`config.mk`:
```
export PLATFORM = ihp-sg13g2
export DESIGN_NAME = bin2bcd_seq
export DESIGN_NICKNAME = d
export VERILOG_FILES = /design/src/rtl/bin2bcd_pkg.sv /design/src/rtl/bcd_add3_digit.sv /design/src/rtl/bin2bcd_seq.sv
export SDC_FILE = /design/constraint.sdc
export NUM_CORES = 1
export LEC_CHECK = 0
export ABC_AREA = 1
export BUFFER_PORTS_ARGS = -buffer_cell sg13g2_buf_2
export CAP_MARGIN = 20
export CORE_ASPECT_RATIO = 1.4
export CORE_UTILIZATION = 48
export DETAILED_ROUTE_END_ITERATION = 8
export GPL_TIMING_DRIVEN = 0
export HOLD_SLACK_MARGIN = 0.06
export PLACE_DENSITY = 0.69
export SLEW_MARGIN = 30
export SYNTH_ARGS = -nofsm -noshare
export SYNTH_HDL_FRONTEND = slang
export SYNTH_SLANG_ARGS = --single-unit
```
`constraint.sdc`:
```
create_clock -name clk -period 2.7 [get_ports clk]
set_input_delay 0.135 -clock clk [delete_from_list [all_inputs] [get_ports clk]]
set_output_delay 0.135 -clock clk [all_outputs]
set_load 0.01 [all_outputs]
```
`src/rtl/bin2bcd_pkg.sv`:
```
// Shared types and helpers for the sequential binary-to-BCD converter.
// Optional feature macro used by the top: BIN2BCD_LEADING_ZERO_BLANK_EN.
package bin2bcd_pkg;

    // Legacy state encodings, kept as plain constants for older code that compares raw bits
    localparam logic [1:0] ST_IDLE  = 2'd0;
    localparam logic [1:0] ST_SHIFT = 2'd1;
    localparam logic [1:0] ST_DONE  = 2'd2;

    typedef enum logic [1:0] {
        IDLE  = ST_IDLE,
        SHIFT = ST_SHIFT,
        DONE  = ST_DONE
    } state_e;

    typedef logic [3:0] bcd_digit_t;

    localparam bcd_digit_t BCD_NINE = 4'h9;

    // Each BCD digit absorbs a bit more than three binary bits, so ceil(width/3)
    // digits always hold the full unsigned value.
    function automatic int int_digits(input int width);
        return (width + 2) / 3;
    endfunction

endpackage

```
`src/rtl/bcd_add3_digit.sv`:
```
// One double-dabble correction cell: a digit of 5 or more gets +3 so that the
// following left shift carries correctly into the next decimal digit.
module bcd_add3_digit
    import bin2bcd_pkg::*;
(
    input  bcd_digit_t digit_in,
    output bcd_digit_t digit_out
);

    // Pre-shift correction; values 5..9 map to 8..12, never past 4 bits
    always_comb begin
        digit_out = digit_in;
        if (digit_in >= 4'd5) begin
            digit_out = digit_in + 4'd3;
        end
    end

endmodule

```
`src/rtl/bin2bcd_seq.sv`:
```
// Sequential shift-add-3 converter: unsigned binary in, packed BCD out, one
// bit per clock. Results are registered and held until the next completion;
// values above 10^DIGITS-1 saturate to all nines with overflow set.
// Optional: define BIN2BCD_LEADING_ZERO_BLANK_EN to add the blank_mask output.
module bin2bcd_seq
    import bin2bcd_pkg::*;
#(
    parameter int WIDTH  = 16,
    parameter int DIGITS = 4
) (
    input  logic                  clk,
    input  logic                  rst,
    input  logic                  in_valid,
    input  logic [WIDTH-1:0]      in_value,
    output logic                  in_ready,
    output logic                  out_valid,
    output logic [4*DIGITS-1:0]   bcd_out,
    output logic                  overflow,
    output logic                  busy
`ifdef BIN2BCD_LEADING_ZERO_BLANK_EN
    ,
    output logic [DIGITS-1:0]     blank_mask
`endif
);

    localparam int INT_DIGITS = int_digits(WIDTH);
    localparam int ACC_W      = 4 * INT_DIGITS;
    localparam int OUT_W      = 4 * DIGITS;
    localparam int EXT_DIGITS = (INT_DIGITS > DIGITS) ? INT_DIGITS : DIGITS;
    localparam int EXT_W      = 4 * EXT_DIGITS;
    localparam int CNT_W      = $clog2(WIDTH + 1);

    state_e             state_q, state_d;
    logic [WIDTH-1:0]   sh_q, sh_d;
    logic [ACC_W-1:0]   acc_q, acc_d;
    logic [CNT_W-1:0]   cnt_q, cnt_d;
    logic [OUT_W-1:0]   bcd_q, bcd_d;
    logic               ovf_q, ovf_d;

    logic [ACC_W-1:0]       acc_adj;
    logic [ACC_W+WIDTH-1:0] shifted;
    logic [ACC_W-1:0]       acc_shift;
    logic [WIDTH-1:0]       sh_shift;
    logic [EXT_W-1:0]       acc_ext;
    logic [OUT_W-1:0]       bcd_n;
    logic                   ovf_n;

    genvar g;
    for (g = 0; g < INT_DIGITS; g++) begin : g_add3
        bcd_add3_digit u_add3 (
            .digit_in  (acc_q[4*g +: 4]),
            .digit_out (acc_adj[4*g +: 4])
        );
    end

    // The accumulator and the remaining binary bits move left as one word
    assign shifted   = {acc_adj, sh_q} << 1;
    assign acc_shift = shifted[ACC_W+WIDTH-1:WIDTH];
    assign sh_shift  = shifted[WIDTH-1:0];

    // Zero-extend so digit selects stay in range even when DIGITS > INT_DIGITS
    assign acc_ext = EXT_W'(acc_shift);

    // Saturate and present the low digits of the post-shift accumulator
    always_comb begin
        ovf_n = 1'b0;
        bcd_n = '0;
        for (int i = DIGITS; i < EXT_DIGITS; i++) begin
            if (acc_ext[4*i +: 4] != 4'd0) begin
                ovf_n = 1'b1;
            end
        end
        for (int i = 0; i < DIGITS; i++) begin
            bcd_n[4*i +: 4] = ovf_n ? BCD_NINE : acc_ext[4*i +: 4];
        end
    end

`ifdef BIN2BCD_LEADING_ZERO_BLANK_EN
    logic [DIGITS-1:0] blank_q, blank_d;
    logic [DIGITS-1:0] blank_n;
    logic              upper_zero;

    // A digit blanks when it and every presented digit above it are zero; digit 0 always shows
    always_comb begin
        blank_n    = '0;
        upper_zero = 1'b1;
        for (int i = DIGITS - 1; i >= 1; i--) begin
            upper_zero = upper_zero && (bcd_n[4*i +: 4] == 4'd0);
            blank_n[i] = upper_zero && !ovf_n;
        end
    end
`endif

    // Next-state and datapath control for IDLE -> SHIFT x WIDTH -> DONE
    always_comb begin
        state_d = state_q;
        sh_d    = sh_q;
        acc_d   = acc_q;
        cnt_d   = cnt_q;
        bcd_d   = bcd_q;
        ovf_d   = ovf_q;
`ifdef BIN2BCD_LEADING_ZERO_BLANK_EN
        blank_d = blank_q;
`endif
        case (state_q)
            IDLE: begin
                if (in_valid) begin
                    sh_d    = in_value;
                    acc_d   = '0;
                    cnt_d   = '0;
                    state_d = SHIFT;
                end
            end
            SHIFT: begin
                acc_d = acc_shift;
                sh_d  = sh_shift;
                cnt_d = cnt_q + CNT_W'(1);
                // Last iteration: the result registers load on the edge entering DONE
                if (cnt_q == CNT_W'(WIDTH - 1)) begin
                    state_d = DONE;
                    bcd_d   = bcd_n;
                    ovf_d   = ovf_n;
`ifdef BIN2BCD_LEADING_ZERO_BLANK_EN
                    blank_d = blank_n;
`endif
                end
            end
            DONE: begin
                state_d = IDLE;
            end
            default: begin
                state_d = IDLE;
            end
        endcase
    end

    // State and datapath registers; reset aborts any conversion in flight
    always_ff @(posedge clk or posedge rst) begin
        if (rst) begin
            state_q <= IDLE;
            sh_q    <= '0;
            acc_q   <= '0;
            cnt_q   <= '0;
            bcd_q   <= '0;
            ovf_q   <= 1'b0;
`ifdef BIN2BCD_LEADING_ZERO_BLANK_EN
            blank_q <= '0;
`endif
        end else begin
            state_q <= state_d;
            sh_q    <= sh_d;
            acc_q   <= acc_d;
            cnt_q   <= cnt_d;
            bcd_q   <= bcd_d;
            ovf_q   <= ovf_d;
`ifdef BIN2BCD_LEADING_ZERO_BLANK_EN
            blank_q <= blank_d;
`endif
        end
    end

    assign in_ready  = (state_q == IDLE);
    assign out_valid = (state_q == DONE);
    assign busy      = (state_q != IDLE);
    assign bcd_out   = bcd_q;
    assign overflow  = ovf_q;
`ifdef BIN2BCD_LEADING_ZERO_BLANK_EN
    assign blank_mask = blank_q;
`endif

endmodule

```
==> results of run 1 <==
-- stage by stage --
step,cell area [µm²],utilization (%)
after global placement,6011,52.84
after global routing,6860,60.30
after detailed placement,6207,54.56
final,6860,60.30
after CTS,6860,60.30
after floorplan,5666,-
-- kinds of logic after synthesis --
logic type	Yosys count	synth area share (%)
compound gates	97	16.00
simple gates	141	19.28
buf+inv	60	6.309
xor+xnor	12	3.074
flops	64	55.34
-- synthesized netlist by cell type, drive strengths merged --
library cell / count / area share, %
a21oi: 22 / 3.5
a22oi: 15 / 2.9
and2: 3 / 0.48
buf: 14 / 1.9
dfrbpq: 64 / 55
inv: 46 / 4.5
nand2: 82 / 11
nand2b: 1 / 0.16
nand3: 5 / 0.80
nor2: 33 / 4.4
nor2b: 11 / 1.8
nor3: 6 / 1.1
o21ai: 60 / 9.6
xnor2: 12 / 3.1
-- per-layer routing --
metal   share of wire, %  wire (µm)  GRT usage (%)
Metal2                56       6096          21.46
Metal4               2.6        281              0
Metal3                41       4437          11.38
Metal5                 0          0              0
-- worst max path at each step --
| stage | slack [ns] | from | to | cells after the start |
|---|---|---|---|---|
| floorplan | 1.24 | rst | acc_q[0] | 1 |
| global placement | 0.76 | rst | acc_q[13] | 2 |
| detailed placement | 1.10 | state_q[0] | bcd_out[1] | 11 |
| CTS | 1.08 | state_q[0] | bcd_out[1] | 11 |
| global route | 0.92 | state_q[0] | bcd_out[1] | 11 |
| finish | 1.11 | state_q[0] | bcd_out[7] | 10 |
-- registers in the layout (all words and copies together) (netlist names) --
register  cells
sh_q         16
overflow      1
state_q       2
bcd_out      16
acc_q        24
cnt_q         5
-- power groups by stage --
stage	Combinational (mW)	Clock, mW	Sequential [mW]
2_1_floorplan	0.825	0	2.08
3_3_place_gp	1.12	0	2.09
3_5_place_dp	1.19	0	2.09
4_1_cts	1.21	0.717	2.08
5_1_grt	1.37	0.758	2.12
6_report	1.20	0.701	2.08
-- worst reg2reg max path: stages (launching register included) --
cell	delay (ns)
dfrbpq_1	0.21
inv_1	0.05
nor2_2	0.10
inv_2	0.05
buf_1	0.16
nor3_2	0.26
buf_2	0.16
buf_1	0.20
nand2_1	0.10
nor3_1	0.12
nor2_1	0.05
-- cell type report --
| cell class | instances | area [µm²] |
|---|---|---|
| fillers | 609 | 4516 |
| plain buffers | 14 | 105.2 |
| inverters | 46 | 252.2 |
| clock buffers | 17 | 391.9 |
| repair buffers | 81 | 802.0 |
| flip-flops and latches | 64 | 3135 |
| multi-input cells | 250 | 2174 |
-- what timing repair did --
action                                  in CTS  in global routing
hold buffers                                16                  0
endpoints found under the setup margin       0                  0
endpoints found under the hold margin       16                  0
==> impl_metrics.tcl, run 1 <==
set metrics [dict create \
    cp_max_fo 8 \
    cts_setup_buffers 0 \
    synth_nets 393 \
    synthDistinctLibCells 19 \
    cellLeakagePower_nw 320.4 \
    die_h_um 163.6 \
    numClockSinks 64 \
    ioPinCount 39 \
    mostFrequentLayoutCells "nand2_1 (80), dfrbpq_1 (64), o21ai_1 (60)" \
    pre_cts_ws_ns 1.102 \
    power_density_nw_per_um2 581.1 \
    r2r-end "bcd_out[7]" \
    slowest_delay_ns 0.26 \
    slowest_stage "nor3_2" \
    p_int_mw 2.848 \
    worst_pin_slew_ns 0.2508 \
    cts_buffer_depth 2 \
    maxCapViolations 0 \
    ys_seq_area_share_pct 55.34 \
    vias 2790 \
    tapCellCount 0 \
    place_inst 439 \
    final_max_slew_viol_count 0 \
    hold_viol_final 0 \
    cp_num_buf_inv 5 \
    finalPower_mw 3.986 \
    grt_max_degree 17 \
    netSwitchingPower_mw 1.138 \
    core_um2 11380 \
    dr.pass1.iters 5 \
    worstSetupEndpointType "flip-flop" \
    grt_pass1_wl_mm 17.70 \
    fp.dieW_um 126.8 \
    pwr-share-comb_pct 30.2 \
    syn_to_final_growth_pct 21.07 \
    grt_overflow 0 \
    period_minus_slack_ns 1.594 \
    drc 0 \
    avgSynthCellArea_um2 15.15 \
    worstHoldPathType "in -> async" \
    routabilityCongestion 0.4823 \
    layout_setup_ws_ns 1.106 \
    ys_warn_count 1 \
    drt_first_iter_violations 154 \
    track_usage_pct 7.913 \
    path_class "reg -> reg" \
    synthesis.area_um2 5666 \
    status "complete, but fails checks" \
    antenna_found_initial 0 \
    htree_num_levels 4 \
    slew-limit-headroom_pct 90.00 \
    ir_drop_uv 4450 \
    port_buffers 38 \
    clk_pin_slew_ns 0.03 \
    diodes 0 \
    crit_arrival_ns 1.81 \
    rows 33 \
    ys_seq_elements 64 \
    drv_fanout 1 \
    violations "fanout limit" \
    cts_made_buffers 17 \
    initial_utilization_pct 49.81 \
    r2r-start "state_q[0]" \
    reg2reg_slack_ns 1.11 \
    antenna_left 0 \
    switching_share_pct 28.56 \
    clock.fmax_ghz 0.6273 \
    skew_ns 0.006308 \
    viasPerCell 5.911 \
    drive_above_1_share_pct 13.35 \
    seqPwrFrac_pct 52.2 \
    grt_pass1_vias 2767 \
    fin_crit_sh_pct 59.04 \
    fin_nets 493 \
    reg2regPathDepth 10 \
    crit_path_start_kind "flip-flop" \
    drt-wirelength-per-cell_um 22.91 \
    dp_hpwl_mm 8.065 \
    cp_cell_sequence "inv_1, nor2_2, inv_2, buf_1, nor3_2, buf_2, buf_1, nand2_1, nor3_1, nor2_1" \
    cp_top_family "simple AND/OR/NAND/NOR gates" \
    cts_resized 0 \
    final_common_cell "nand2_1" \
    fin_cells 472 \
    wl_mm 10.82 \
    setup_tns_ns 0 \
    cts_tree "built" \
    grt_setup_unrepaired "false" \
    clockPowerShare_pct 17.6 \
    holdWs_ns 0.1850 \
    setup_violations 0 \
    dieArea_um2 20740 \
    insertion_delay_ns 0.34 \
    cts_root_buf "buf_4" \
    worstPathRequired_ns 2.92 \
    cp_common_cell "buf_1" \
    syn-instance-count 374 \
]
Note: power is estimated with default switching activity, not from simulation.
==> run 2: changes to the inputs <==
--- a/config.mk
+++ b/config.mk
@@ -5,7 +5,7 @@
 export SDC_FILE = /design/constraint.sdc
 export NUM_CORES = 1
 export LEC_CHECK = 0
-export ABC_AREA = 1
+export ABC_AREA = 0
 export BUFFER_PORTS_ARGS = -buffer_cell sg13g2_buf_2
 export CAP_MARGIN = 20
 export CORE_ASPECT_RATIO = 1.4
@@ -13,7 +13,7 @@
 export DETAILED_ROUTE_END_ITERATION = 8
 export GPL_TIMING_DRIVEN = 0
 export HOLD_SLACK_MARGIN = 0.06
-export PLACE_DENSITY = 0.69
+export PLACE_DENSITY = 0.72
 export SLEW_MARGIN = 30
 export SYNTH_ARGS = -nofsm -noshare
 export SYNTH_HDL_FRONTEND = slang
==> constraint.sdc (replaced) <==
create_clock -name clk -period 1.45 [get_ports clk]
set_input_delay 0.0725 -clock clk [delete_from_list [all_inputs] [get_ports clk]]
set_output_delay 0.0725 -clock clk [all_outputs]
set_load 0.01 [all_outputs]
==> impl_metrics.tcl, run 2 <==
set metrics [dict create \
    drt-wirelength-per-cell_um 27.30 \
    synth_common_cells "dfrbpq_1 (64), mux2_1 (37), o21ai_1 (31)" \
    fin_nets 456 \
    clock.fmax_ghz 0.7344 \
    netlist.top_cell.by_area "dfrbpq_1" \
    die_h_um 166.7 \
    grt_use_metal4_pct 0.3559 \
    ir_drop_uv 13580 \
    cp_max_fo 8 \
    synth_top_area_share_pct 52.74 \
    cts_root_buf "buf_4" \
    r2r-end "acc_q[2]" \
    insertion_delay_ns 0.33 \
    slowest_stage "dfrbpq_1" \
    viasPerCell 6.244 \
    maxCapViolations 0 \
    cts_tree "built" \
    finalPower_mw 7.844 \
    final_common_cell "dfrbpq_1" \
    grt_overflow 0 \
    htree_num_levels 4 \
    hold_viol_final 0 \
    worstSetupEndpointType "flip-flop" \
    drive_above_1_share_pct 17.93 \
    use_metal3_pct 10.75 \
    cts_made_buffers 17 \
    busiest_layer "Metal2" \
    dr.pass1.iters 4 \
    yosysMostFrequentCell "dfrbpq_1" \
    final_max_slew_viol_count 0 \
    antenna_left 0 \
    dieArea_um2 21510 \
    ioPinCount 39 \
    vias 2716 \
    cts_buffer_depth 2 \
    core_um2 12030 \
    syn-instance-count 333 \
    skew_ns 0.004853 \
    worstPathRequired_ns 1.66 \
    setup_violations 0 \
    fp.dieW_um 129.1 \
    path_class "reg -> reg" \
    track_usage_pct 7.945 \
    syn_to_final_growth_pct 22.46 \
    cellLeakagePower_nw 341.7 \
    crit_arrival_ns 1.58 \
    dp_hpwl_mm 8.451 \
    tapCellCount 0 \
    routabilityCongestion 0.4355 \
    numClockSinks 64 \
    wl_mm 11.88 \
    drt_first_iter_violations 136 \
    status "complete, but fails checks" \
    crit_start "state_q[1]" \
    diodes 0 \
    metal2_usage_pct 21.71 \
    cp_cell_sequence "buf_4, buf_4, nand2b_1, buf_4, buf_1, buf_4, buf_2, buf_2, a21oi_1, a21o_1" \
    drv_fanout 1 \
    slowest_delay_ns 0.17 \
    synth_nets 352 \
    violations "fanout limit" \
    slew-limit-headroom_pct 85.00 \
    setup_tns_ns 0 \
    avgSynthCellArea_um2 17.86 \
    reg2reg_slack_ns 0.09 \
    largest_reg_flops 24 \
    grt_pass1_vias 2798 \
    grt_max_degree 17 \
    cp_common_cell "buf_4" \
    ys_seq_area_share_pct 52.74 \
    mostFrequentLayoutCells "dfrbpq_1 (64), buf_2 (46), mux2_1 (37)" \
    synthDistinctLibCells 28 \
    crit_end "acc_q[2]" \
    period_minus_slack_ns 1.362 \
    antenna_found_initial 0 \
    power_density_nw_per_um2 1077 \
    initial_utilization_pct 49.43 \
    grt_pass1_wl_mm 18.76 \
    regMostFlops "acc_q" \
    synthesis.area_um2 5946 \
    port_buffers 38 \
    fin_crit_sh_pct 93.91 \
    clk_pin_slew_ns 0.03 \
    r2r-start "state_q[1]" \
    drc 0 \
    worstHoldPathType "in -> reg" \
    rows 34 \
    reg2regPathDepth 10 \
    ys_seq_elements 64 \
    crit_path_start_kind "flip-flop" \
    ys_warn_count 1 \
    synth_flop_cell "dfrbpq_1" \
    worst_pin_slew_ns 0.3761 \
    synth_area_leaders "dfrbpq_1 (53%), mux2_1 (11%), o21ai_1 (4.7%)" \
]
==> run 2: changes by cell type in the layout (fill, tap and decap cells not counted), sizes merged, moves of 8 or more <==
cell	previous run	this run
o21ai	60	31
inv	46	17
nand2	82	26
a21o	0	15
mux2	0	37
nand2b	1	9
xnor2	12	2
buf	96	105
a221oi	0	9
==> run 2: worst min-delay path by stage <==
stage	from	slack, ns	endpoint	cells past startpoint
finish	in_valid	0.17	sh_q[9]	4
global route	in_valid	0.17	sh_q[9]	4
CTS	in_valid	0.14	sh_q[8]	4
floorplan	in_value[0]	0.17	sh_q[0]	2
global placement	in_value[0]	0.26	sh_q[0]	3
detailed placement	in_value[0]	0.26	sh_q[0]	3
==> run 2: logic make-up after synthesis <==
family	Yosys count	synth area share, %
compound gates	85	15.10
xor+xnor	5	1.221
buf+inv	37	4.608
flops	64	52.74
mux	37	11.29
simple gates	105	15.05
==> run 2: critical path, delay by kind of cell, from the launching register on <==
kind,cells,cell delay (ns)
flip-flops,1,0.17
AO/OA/AOI/OAI,2,0.17
AND/OR/NAND/NOR,1,0.08
buffers and inverters,7,0.83
==> run 2: where the power goes <==
group | total, mW | switching, mW | internal, mW
clock | 1.31 | 0.483 | 0.829
combinational | 2.69 | 1.31 | 1.38
sequential | 3.84 | 0.411 | 3.43
total | 7.84 | 2.20 | 5.64
==> run 2: timing repair <==
item                                    in CTS  in global routing
endpoints found under the hold margin       16                  0
endpoints found under the setup margin      41                 45
setup buffers                                2                  2
resized for setup                           13                 12
pin swaps                                    3                  3
hold buffers                                17                  0
==> run 2: area by class of cell <==
cell class	count	area, µm²
Sequential cell	64	3135
Inverter	17	92.53
Multi-Input combinational cell	232	2540
Clock buffer	17	391.9
Buffer	20	199.6
Fill cell	646	4748
Timing Repair Buffer	85	921.7
==> run 2: metrics by stage <==
step	cell area, µm²	hold slack [ns]	worst slack (ns)	util (%)	std cells
floorplan	5946	0.1747	0.04872	-	333
global placement	6291	0.2572	-0.4325	52.29	371
detailed placement	6479	0.2614	-0.2655	53.86	397
CTS	7214	0.1433	0.02006	59.97	433
global route	7281	0.1699	-0.004679	60.53	435
finish	7281	0.1659	0.08831	60.53	435
==> run 2: per-layer routing <==
metal	routed length, µm	up-vias
Metal2	7132	1224
Metal4	424	0
Metal3	4320	65
Metal1	-	1427
Metal5	0	-
==> run 3: changes to the inputs <==
==> constraint.sdc (replaced) <==
create_clock -name clk -period 1.45 [get_ports clk]
set_input_delay 0.3625 -clock clk [delete_from_list [all_inputs] [get_ports clk]]
set_output_delay 0.3625 -clock clk [all_outputs]
set_load 0.01 [all_outputs]
==> impl_metrics.tcl, run 3 (synthesis gave the netlist of run 2 again) <==
set metrics [dict create \
    status "complete, but fails checks" \
    violations "fanout limit" \
    mostFrequentLayoutCells "dfrbpq_1 (64), buf_2 (46), mux2_1 (37)" \
    clock.fmax_ghz 0.7335 \
    clk_pin_slew_ns 0.03 \
    crit_arrival_ns 1.56 \
    dieArea_um2 21510 \
    drv_fanout 1 \
    maxCapViolations 0 \
    antenna_left 0 \
    postCtsHoldBufs 0 \
    switching_share_pct 27.84 \
    numClockSinks 64 \
    seqPwrFrac_pct 49.3 \
    place_inst 397 \
    slew-limit-headroom_pct 85.50 \
    worstSetupEndpointType "flip-flop" \
    regMostFlops "acc_q" \
    vias 2712 \
    routabilityCongestion 0.4355 \
    min_to "sh_q[0]" \
    reg2regPathDepth 10 \
    path_class "reg -> reg" \
    ir_drop_uv 8758 \
    antenna_found_initial 0 \
    cp_max_fo 8 \
    tapCellCount 0 \
    grt_pass1_vias 2708 \
    largest_reg_flops 24 \
    setup_violations 0 \
    power_density_nw_per_um2 1114 \
    period_minus_slack_ns 1.363 \
    reg2reg_slack_ns 0.09 \
    htree_num_levels 4 \
    clockPowerShare_pct 16.7 \
    metal4_length_um 691 \
    dpl_cell_area_um2 6481 \
    r2r-end "bcd_out[13]" \
    metal3_length_mm 4.322 \
    holdCritStartpoint "in_value[0]" \
    crit_path_start_kind "flip-flop" \
    fin_nets 438 \
    hold_viol_final 0 \
    worstHoldPathType "in -> reg" \
    grt_pass1_wl_mm 17.96 \
    grt_setup_unrepaired "false" \
    hold_depth 3 \
    pwr-share-comb_pct 34.0 \
    netSwitchingPower_mw 2.168 \
    initial_utilization_pct 49.43 \
    dp_hpwl_mm 8.534 \
    r2r-start "state_q[1]" \
    ioPinCount 39 \
    insertion_delay_ns 0.33 \
    drive_above_1_share_pct 18.94 \
    final_core_util_pct 58.10 \
    fin_crit_sh_pct 94.02 \
    dr.pass1.iters 4 \
    syn_to_final_growth_pct 17.55 \
    grt_max_degree 17 \
    worstPathRequired_ns 1.65 \
    drt_first_iter_violations 163 \
    cts_made_buffers 17 \
    port_buffers 38 \
    skew_ns 0.006122 \
    seq_area_um2 3135 \
    fin_area_um2 6989 \
    die_h_um 166.7 \
    core_um2 12030 \
    final_common_cell "dfrbpq_1" \
    multiInputGateArea_um2 2540 \
    nFillCells 637 \
    holdWs_ns 0.1985 \
    final_max_slew_viol_count 0 \
    worst_pin_slew_ns 0.3636 \
    p_int_mw 5.619 \
    drt-wirelength-per-cell_um 27.26 \
    grt_overflow 0 \
    cellLeakagePower_nw 358.6 \
    track_usage_pct 7.672 \
    viasPerCell 6.504 \
    diodes 0 \
    fin_cells 417 \
    drc 0 \
    fp.dieW_um 129.1 \
    wl_mm 11.37 \
    finalPower_mw 7.788 \
    cts_tree "built" \
    wl_metal2_mm 6.353 \
    rows 34 \
    cts_root_buf "buf_4" \
    cts_buffer_depth 2 \
]
-- run 3: power by group through the flow --
stage | Combinational [mW] | Clock (mW) | Sequential (mW)
global route | 2.94 | 1.41 | 3.91
global placement | 2.37 | 0 | 3.84
floorplan | 1.84 | 0 | 3.78
finish | 2.65 | 1.30 | 3.84
CTS | 2.60 | 1.32 | 3.84
detailed placement | 2.54 | 0 | 3.86
-- run 3: critical path, cell delays in order (launching register included) --
cell and delay, ns:
dfrbpq_1 0.17, buf_4 0.07, buf_4 0.09, nand2b_1 0.09, buf_4 0.10, nor3_2 0.16, buf_8 0.12, buf_4 0.11
nand4_1 0.11, buf_4 0.12, o21ai_1 0.09
-- run 3: layer usage --
layer / up-vias / track usage, % / part of all wire (%)
Metal5: - / 0 / 0
Metal4: 0 / 0.1466 / 6.1
Metal3: 74 / 10.37 / 38
Metal2: 1255 / 21.17 / 56
Metal1: 1383 / - / -
-- run 3: worst max-delay path by stage --
stage / startpoint / end / cells past startpoint
final: state_q[1] / bcd_out[13] / 10
after global routing: acc_q[16] / bcd_out[0] / 8
after CTS: cnt_q[0] / bcd_out[4] / 8
after detailed placement: state_q[1] / bcd_out[13] / 9
after global placement: cnt_q[0] / bcd_out[1] / 5
after floorplan: rst / acc_q[0] / 1
-- run 3: repair_timing --
item	CTS	global route
endpoints found under the setup margin	39	46
setup buffers	2	2
pin swaps	3	4
resized for setup	12	13
-- run 3: layout make-up --
type | instances | area share, %
plain buffers | 19 | 2.570
clock buffers | 17 | 5.607
inverters | 17 | 1.350
multi-input cells | 232 | 36.34
flip-flops and latches | 64 | 44.86
repair buffers | 68 | 9.268
-- run 3: metrics by stage --
step	setup slack [ns]	TNS, ns
floorplan	0.3259	0
global placement	0.009644	0
detailed placement	-0.2761	-5.948
CTS	0.002383	0
global route	0.002730	0
finish	0.08671	0
